`src/rtl/ethernet_frame_builder.sv`:
```
// Ethernet TX frame builder: serialises a 14-byte header, forwards the payload
// and zero-pads short frames up to MIN_FRAME_LEN bytes. No FCS is generated.
module ethernet_frame_builder #(
  parameter int DATA_WIDTH    = 8,
  parameter int MIN_FRAME_LEN = 60
) (
  input  logic                  clk,
  input  logic                  rst_n,
  input  logic                  s_hdr_valid,
  output logic                  s_hdr_ready,
  input  logic [47:0]           s_hdr_dst_mac,
  input  logic [47:0]           s_hdr_src_mac,
  input  logic [15:0]           s_hdr_ethertype,
  input  logic [DATA_WIDTH-1:0] s_axis_tdata,
  input  logic                  s_axis_tvalid,
  output logic                  s_axis_tready,
  input  logic                  s_axis_tlast,
  input  logic                  s_axis_tuser,
  output logic [DATA_WIDTH-1:0] m_axis_tdata,
  output logic                  m_axis_tvalid,
  input  logic                  m_axis_tready,
  output logic                  m_axis_tlast,
  output logic                  m_axis_tuser,
  output logic                  busy,
  output logic [15:0]           frame_count
);

  typedef enum logic [1:0] {IDLE, HEADER, PAYLOAD, PAD} state_t;

  state_t                  state_q, state_d;
  logic [111:0]            hdr_q, hdr_d;
  logic [10:0]             byte_cnt_q, byte_cnt_d;
  logic                    err_q, err_d;
  logic                    hdr_rdy_q, hdr_rdy_d;
  logic                    busy_q, busy_d;
  logic [15:0]             frame_cnt_q, frame_cnt_d;
  logic [DATA_WIDTH-1:0]   m_tdata_q, m_tdata_d;
  logic                    m_tvalid_q, m_tvalid_d;
  logic                    m_tlast_q, m_tlast_d;
  logic                    m_tuser_q, m_tuser_d;

  logic load_en, hdr_hs, out_hs, pay_rdy, pay_hs;

  // Byte counter saturates at 2047; saturation only ever suppresses padding.
  function automatic logic [10:0] sat_inc(input logic [10:0] v);
    return (v == 11'h7FF) ? v : v + 11'd1;
  endfunction

  // True when the byte about to load brings the frame to the minimum length.
  function automatic logic reaches_min(input logic [10:0] v);
    return ({1'b0, v} + 12'd1) >= 12'(MIN_FRAME_LEN);
  endfunction

  assign s_hdr_ready   = hdr_rdy_q;
  assign s_axis_tready = pay_rdy;
  assign m_axis_tdata  = m_tdata_q;
  assign m_axis_tvalid = m_tvalid_q;
  assign m_axis_tlast  = m_tlast_q;
  assign m_axis_tuser  = m_tuser_q;
  assign busy          = busy_q;
  assign frame_count   = frame_cnt_q;

  // Next-state, output-register load and bookkeeping for the frame FSM.
  always_comb begin
    load_en = !m_tvalid_q || m_axis_tready;
    hdr_hs  = s_hdr_valid && hdr_rdy_q;
    out_hs  = m_tvalid_q && m_axis_tready;
    pay_rdy = (state_q == PAYLOAD) && load_en;
    pay_hs  = s_axis_tvalid && pay_rdy;

    state_d     = state_q;
    hdr_d       = hdr_q;
    byte_cnt_d  = byte_cnt_q;
    err_d       = err_q;
    busy_d      = busy_q;
    frame_cnt_d = frame_cnt_q;
    m_tdata_d   = m_tdata_q;
    m_tvalid_d  = m_tvalid_q;
    m_tlast_d   = m_tlast_q;
    m_tuser_d   = m_tuser_q;

    // A free output register empties unless a state below refills it.
    if (load_en) begin
      m_tvalid_d = 1'b0;
      m_tlast_d  = 1'b0;
      m_tuser_d  = 1'b0;
    end

    case (state_q)
      IDLE: begin
        if (hdr_hs) begin
          hdr_d      = {s_hdr_dst_mac, s_hdr_src_mac, s_hdr_ethertype};
          byte_cnt_d = 11'd0;
          err_d      = 1'b0;
          state_d    = HEADER;
        end
      end
      HEADER: begin
        if (load_en) begin
          m_tdata_d  = hdr_q[111:104];
          m_tvalid_d = 1'b1;
          hdr_d      = {hdr_q[103:0], 8'h00};
          byte_cnt_d = sat_inc(byte_cnt_q);
          if (byte_cnt_q == 11'd13) state_d = PAYLOAD;
        end
      end
      PAYLOAD: begin
        if (pay_hs) begin
          m_tdata_d  = s_axis_tdata;
          m_tvalid_d = 1'b1;
          byte_cnt_d = sat_inc(byte_cnt_q);
          err_d      = err_q | s_axis_tuser;
          if (s_axis_tlast) begin
            if (reaches_min(byte_cnt_q)) begin
              m_tlast_d = 1'b1;
              m_tuser_d = err_q | s_axis_tuser;
              state_d   = IDLE;
            end else begin
              state_d   = PAD;
            end
          end
        end
      end
      PAD: begin
        if (load_en) begin
          m_tdata_d  = '0;
          m_tvalid_d = 1'b1;
          byte_cnt_d = sat_inc(byte_cnt_q);
          if (reaches_min(byte_cnt_q)) begin
            m_tlast_d = 1'b1;
            m_tuser_d = err_q;
            state_d   = IDLE;
          end
        end
      end
      default: state_d = IDLE;
    endcase

    // A new header accepted in the same cycle as the previous tlast handshake keeps busy high.
    if (hdr_hs)                  busy_d = 1'b1;
    else if (out_hs && m_tlast_q) busy_d = 1'b0;

    if (out_hs && m_tlast_q) frame_cnt_d = frame_cnt_q + 16'd1;

    // Header ready follows IDLE one cycle late, giving a one-cycle gap between frames.
    hdr_rdy_d = (state_d == IDLE);
  end

  // State and output registers; reset aborts any frame in flight without tlast.
  always_ff @(posedge clk or negedge rst_n) begin
    if (!rst_n) begin
      state_q     <= IDLE;
      hdr_q       <= '0;
      byte_cnt_q  <= '0;
      err_q       <= 1'b0;
      hdr_rdy_q   <= 1'b0;
      busy_q      <= 1'b0;
      frame_cnt_q <= '0;
      m_tdata_q   <= '0;
      m_tvalid_q  <= 1'b0;
      m_tlast_q   <= 1'b0;
      m_tuser_q   <= 1'b0;
    end else begin
      state_q     <= state_d;
      hdr_q       <= hdr_d;
      byte_cnt_q  <= byte_cnt_d;
      err_q       <= err_d;
      hdr_rdy_q   <= hdr_rdy_d;
      busy_q      <= busy_d;
      frame_cnt_q <= frame_cnt_d;
      m_tdata_q   <= m_tdata_d;
      m_tvalid_q  <= m_tvalid_d;
      m_tlast_q   <= m_tlast_d;
      m_tuser_q   <= m_tuser_d;
    end
  end

endmodule

```
`config.mk`:
```
export PLATFORM = asap7
export DESIGN_NAME = ethernet_frame_builder
export DESIGN_NICKNAME = d
export VERILOG_FILES = /design/src/rtl/ethernet_frame_builder.sv
export SDC_FILE = /design/constraint.sdc
export NUM_CORES = 1
export LEC_CHECK = 0
export BUFFER_PORTS_ARGS = -buffer_cell BUFx2_ASAP7_75t_R
export CORE_ASPECT_RATIO = 1.4
export CORE_MARGIN = 1
export CORE_UTILIZATION = 60
export CORNER = WC
export CTS_CLUSTER_SIZE = 20
export DETAILED_ROUTE_END_ITERATION = 8
export GPL_ROUTABILITY_DRIVEN = 0
export PLACE_DENSITY = 0.94
export SLEW_MARGIN = 10
export SYNTH_ARGS = -nofsm -noshare
export SYNTH_HDL_FRONTEND = slang
export SYNTH_SLANG_ARGS = --single-unit
```
`constraint.sdc`:
```
# times in ps, capacitances in fF
create_clock -name clk -period 970 [get_ports clk]
set_clock_uncertainty 20 [all_clocks]
set_input_delay 194 -clock clk [delete_from_list [all_inputs] [get_ports clk]]
set_output_delay 194 -clock clk [all_outputs]
set_load 2 [all_outputs]
```
==> After elaboration in Yosys (flattened, before gate mapping) <==
Index checks and enable logic that the tools add are counted.
{ "classes": {"n_mul": 0, "div_mod_pow": 0, "bitwise_logic": 1, "reduce_logical": 18, "addsub": 3, "n_lt_le_gt_ge": 1, "n_mux": 43, "eq_ne": 10, "shift": 0} }
{ "ops": {"columns": ["operator", "n"], "rows": [
  ["112-bit two-way mux", 2],
  ["112-bit one-hot mux with 2 select lines", 1],
  ["11-bit two-way mux", 4],
  ["11-bit one-hot mux with 3 select lines", 1],
  ["8-bit two-way mux", 3],
  ["8-bit one-hot mux with 3 select lines", 1],
  ["1-bit two-way mux", 18],
  ["16-bit by 1-bit adder with 16-bit output, second input constant", 1],
  ["2-bit two-way mux", 8],
  ["11-bit by 1-bit adder with 12-bit output, second input constant", 1],
  ["12-bit by 6-bit >= comparator with 1-bit output, second input constant", 1],
  ["11-bit by 1-bit adder with 11-bit output, second input constant", 1],
  ["11-bit == test, second input constant", 1],
  ["11-bit by 4-bit == test with 1-bit output, second input constant", 1],
  ["3-bit AND reduction", 3],
  ["2-bit inequality test, second input constant", 4],
  ["1-bit one-hot mux with 2 select lines", 4],
  ["2-bit one-hot mux with 4 select lines", 1],
  ["2-bit nonzero test", 3],
  ["1-bit logical AND", 5],
  ["2-bit == test, second input constant", 2],
  ["2-bit zero test", 2],
  ["4-bit AND reduction", 1],
  ["3-bit nonzero test", 1],
  ["6 further kinds", 6]
]} }
{ "totals": {"ff_bits": 155, "latchBits": 0, "mem_bits_rw": 0, "n_memories": 0, "rom_bits": 0} }

==> Longest topological paths before layout <==
{ "logic_depth": {"word_depth": 7, "mapped_depth": 8} }

==> Worst setup path before layout <==
No wires, ideal clock.
{ "synth_timing": {"path_kind": "input-to-reg", "from": "input m_axis_tready", "to": "register frame_cnt_q[15] (netlist: frame_count[15])", "setup_slack_ps": 348.9, "t_required_ps": 912.0, "stages": 7, "path_buffers": 1, "arrival_ps": 563.1, "path_cell_list": "INVx1 -> OR5x1 -> BUFx6f -> OR5x2 -> OR4x2 -> OR3x1 -> XNOR2x1"} }
{ "synth_via": {"elab_chain_cells": 2} }
{ "synth_lines": {"columns": ["element", "line_no", "rtl"], "rows": [
  ["start, declared", "21", "input logic m_axis_tready,"],
  ["1-bit logical AND", "67", "out_hs = m_tvalid_q && m_axis_tready;"],
  ["1-bit logical AND", "143", "if (out_hs && m_tlast_q) frame_cnt_d = frame_cnt_q + 16'd1;"],
  ["end signal, assigned", "170", "frame_cnt_q <= frame_cnt_d;"],
  ["end, declared", "36", "logic [15:0] frame_cnt_q, frame_cnt_d;"]
]} }
No other way between the ends.
A chain may end at the register's enable or synchronous reset.

==> Final worst setup path <==
{ "layout_timing": {"from": "register state_q[1]", "to": "output s_axis_tready"} }
{ "layout_via": {"elab_chain_cells": 2} }
{ "layout_lines": {"columns": ["element", "line_no", "rtl"], "rows": [
  ["start, declared", "30", "state_t state_q, state_d;"],
  ["start signal, assigned", "164", "state_q <= state_d;"],
  ["2-bit == test", "68", "pay_rdy = (state_q == PAYLOAD) && load_en;"],
  ["1-bit logical AND", "68", null],
  ["end, declared", "16", "output logic s_axis_tready,"]
]} }
No other way between the ends.

==> insert_results.sql <==
INSERT INTO impl_metrics (metric_group, metric, value, unit) VALUES
('placed_design', 'port-buffer-count', '156', ''),
('power_and_ir_drop', 'power_share_of_the_clock_group', '17.4', '%'),
('sta', 'finalHoldViolations', '0', ''),
('placed_design', 'post-place-cells', '1118', ''),
('clocking', 'worst_setup_hold_path_clk_slew', '24', 'ps'),
('sta', 'setup_failing_eps_final', '0', ''),
('synthesis', 'yosysUniqueCellTypes', '30', ''),
('power_and_ir_drop', 'leakage_dissipation', '1190', 'nW'),
('routing', 'residual_drc_count', '0', ''),
('floorplan', 'chipWidth', '13.8', 'µm'),
('sta', 'sum_neg_setup_slack', '0', 'ps'),
('sta', 'tightestPinTransition', '293', 'ps'),
('layout', 'mostFrequentLayoutCells', 'BUFx2_ASAP7_75t_R (158), DFFASRHQNx1_ASAP7_75t_R (155), TIEHIx1_ASAP7_75t_R (155)', ''),
('routing', 'num_vias', '8183', ''),
('global_route', 'vias_in_the_first_global_route', '7740', ''),
('global_route', 'grt.overflow.total', '0', ''),
('clocking', 'cts.hold.buffers_added', '0', ''),
('power_and_ir_drop', 'power.share.sequential', '38.8', '%'),
('min_path', 'worst_hold_path_type', 'register to register', ''),
('status', 'status', 'complete, no violations', ''),
('setup_path', 'crit_required', '756', 'ps'),
('floorplan', 'floorplan.die_area', '254', 'µm²'),
('synthesis', 'synth_cells', '746', ''),
('global_route', 'grt_max_degree', '86', ''),
('synthesis', 'ys_seq_area_share', '50.6', '%'),
('routing', 'drtIter0Drc', '293', ''),
('power_and_ir_drop', 'total_switching_power', '0.286', 'mW'),
('power_and_ir_drop', 'p_total', '0.763', 'mW'),
('layout', 'layoutNonFillerInstCount', '1149', ''),
('layout', 'layout-drive-gt1-share', '34.5', '%'),
('setup_path', 'critical_path_arrival', '442', 'ps'),
('sta', 'max_freq', '1530', 'MHz'),
('clocking', 'cts_post_setup_buffers_inserted', '0', ''),
('global_route', 'groute.usage.overall', '11.1', '%'),
('clocking', 'max-clock-path-buffers', '2', ''),
('layout', 'insertedDiodeCount', '0', ''),
('routing', 'postRouteWirelength', '2290', 'µm'),
('power_and_ir_drop', 'power_report.internal_total', '0.476', 'mW'),
('setup_path', 'critPathMaxFanout', '17', ''),
('clocking', 'clkLatencyLatePin', '124', 'ps'),
('floorplan', 'number_of_placed_i_o_pins', '157', ''),
('job', 'max_cap_violations', '0', ''),
('synthesis', 'ys_seq_elements', '155', ''),
('power_and_ir_drop', 'power.switching_fraction', '37.5', '%'),
('sta', 'period_share', '67.6', '%'),
('routing', 'drt-vias-per-instance', '7.12', ''),
('sta', 'slew-limit-headroom', '8.44', '%'),
('global_route', 'first_pass_grt_wire_length', '3710', 'µm'),
('setup_path', 'cp-start-kind', 'register', ''),
('routing', 'drtAntennaViolNets', '0', ''),
('synthesis', 'synth_top_flop_cell', 'DFFASRHQNx1_ASAP7_75t_R', ''),
('clocking', 'cts_inserted_buffers', '17', ''),
('routing', 'detailedRoute.firstPassIterationCount', '4', ''),
('sta', 'timing.final.max_slew_violations', '0', ''),
('sta', 'finalCriticalPeriod', '656', 'ps'),
('layout', 'design.final.nets', '1144', ''),
('clocking', 'buffer_type_at_the_clock_tree_root', 'BUFx4_ASAP7_75t_R', ''),
('clocking', 'numClockSinks', '155', ''),
('layout', 'layout.cells.most_common', 'BUFx2_ASAP7_75t_R', ''),
('setup_path', 'path_class', 'register to primary output', ''),
('sta', 'grt_setup_unrepaired', 'no', ''),
('placed_design', 'hpwlAfterDp', '1670', 'µm'),
('power_and_ir_drop', 'comb_power_share', '43.8', '%'),
('synthesis', 'synthArstFlopShare', '100', '%'),
('setup_path', 'reg2reg_setup_slack', '314', 'ps'),
('synthesis', 'synth_area', '116', 'µm²'),
('layout', 'areaGrowthSynthToFinish', '19.6', '%'),
('floorplan', 'starting_density_of_the_core', '61.2', '%'),
('routing', 'detail_route.wl_per_cell', '1.99', 'µm'),
('synthesis', 'synthesis.yosys.warnings', '1', ''),
('power_and_ir_drop', 'peakVddDrop', '2.47', 'mV'),
('floorplan', 'core-area', '190', 'µm²'),
('clocking', 'cts_tree', 'built', ''),
('clocking', 'htree_levels', '4', ''),
('setup_path', 'critical_path.endpoint_type', 'primary output', ''),
('power_and_ir_drop', 'power_dens_cells', '5490', 'nW/µm²'),
('floorplan', 'rows', '60', ''),
('synthesis', 'avgSynthCellArea', '0.156', 'µm²'),
('clocking', 'postCtsResizedCells', '0', ''),
('floorplan', 'die_y', '18.5', 'µm');
metal layers:
metal  GRT usage, %  routed length (µm)
M5             4.95                 139
M4             2.52                 208
M7                0                   0
M3             23.3                1220
M6                0                   0
M2             23.9                 719
through the flow:
step           utilization [%]  area [µm²]  worst slack, ps  hold WS (ps)
2_1_floorplan                -         123              349          59.1
6_report                  73.2         139              314          61.6
3_5_place_dp              70.5         134              271          62.4
4_1_cts                   73.2         139              318          62.5
5_1_grt                   73.2         139              301          63.7
3_3_place_gp              70.5         134              277          61.4
cells in the mapped netlist (2+ instances only):
master | instances | area share (%)
OR3x1_ASAP7_75t_R | 12 | 0.90
AO32x1_ASAP7_75t_R | 13 | 1.3
AO21x1_ASAP7_75t_R | 10 | 0.75
AND3x1_ASAP7_75t_R | 6 | 0.45
OR5x1_ASAP7_75t_R | 5 | 0.50
AOI21x1_ASAP7_75t_R | 107 | 11
BUFx2_ASAP7_75t_R | 66 | 4.1
OA21x2_ASAP7_75t_R | 19 | 1.7
OAI22x1_ASAP7_75t_R | 3 | 0.38
XNOR2x2_ASAP7_75t_R | 10 | 1.4
NOR2x1_ASAP7_75t_R | 12 | 0.90
DFFASRHQNx1_ASAP7_75t_R | 155 | 51
AND4x1_ASAP7_75t_R | 2 | 0.18
OR4x2_ASAP7_75t_R | 2 | 0.20
OR2x2_ASAP7_75t_R | 5 | 0.38
OA211x2_ASAP7_75t_R | 106 | 11
OR4x1_ASAP7_75t_R | 4 | 0.35
AND2x2_ASAP7_75t_R | 14 | 1.1
INVx1_ASAP7_75t_R | 58 | 2.2
AND5x1_ASAP7_75t_R | 2 | 0.20
AO221x1_ASAP7_75t_R | 8 | 1.0
NAND2x1_ASAP7_75t_R | 112 | 8.4
OAI21x1_ASAP7_75t_R | 7 | 0.70
NOR3x1_ASAP7_75t_R | 2 | 0.28
flip-flops by register name, indices dropped and copies added, names as in the netlist, 2 cells and up:
register,count
hdr_q,112
state_q,2
byte_cnt_q,11
m_axis_tdata,8
frame_count,16
cell families (layout without fill, tap and decap cells):
| logic type | after synthesis | count (layout) | share of synthesized area, % |
|---|---|---|---|
| xor gates and xnor gates | 12 | 12 | 1.67 |
| buffers and inverters | 125 | 254 | 6.45 |
| DFF | 155 | 155 | 50.6 |
| and+or+nand+nor | 179 | 179 | 13.9 |
| AOI/OAI and AO/OA | 274 | 274 | 27.3 |
| other | 1 | 155 | 0.0377 |
power groups by stage:
stage / combinational (mW) / sequential, mW / clock (mW)
after floorplan: 0.303 / 0.285 / 0
after global placement: 0.327 / 0.297 / 0
after detailed placement: 0.332 / 0.299 / 0
after CTS: 0.333 / 0.296 / 0.134
after global routing: 0.351 / 0.300 / 0.138
final: 0.334 / 0.296 / 0.133
worst max-delay path: stages (launching register included):
cell,delay [ps]
DFFASRHQNx1_ASAP7_75t_R,165
INVx1_ASAP7_75t_R,58
AND3x1_ASAP7_75t_R,57
BUFx2_ASAP7_75t_R,38
layout make-up:
cell class | instances | area, µm²
inverter | 58 | 2.54
clock inverter | 8 | 0.671
tap | 120 | 3.50
multi-input combinational | 465 | 49.9
fill | 877 | 50.9
timing repair buffer | 165 | 12.4
clock buffer | 23 | 4.43
tie | 155 | 6.78
sequential | 155 | 58.8
path summary, 6_finish.rpt:
path,startpoint,endpoint,cells after the start
max in group asynchronous,rst_n,frame_count[11],2
worst max register to register,state_q[1],hdr_q[97],6
worst min-delay path,hdr_q[17],hdr_q[17],1
worst max-delay path,state_q[1],s_axis_tready,3
min in group asynchronous,rst_n,hdr_q[19],1
worst min register to register,hdr_q[17],hdr_q[17],1
No activity file was read; power rests on OpenSTA's default activity.
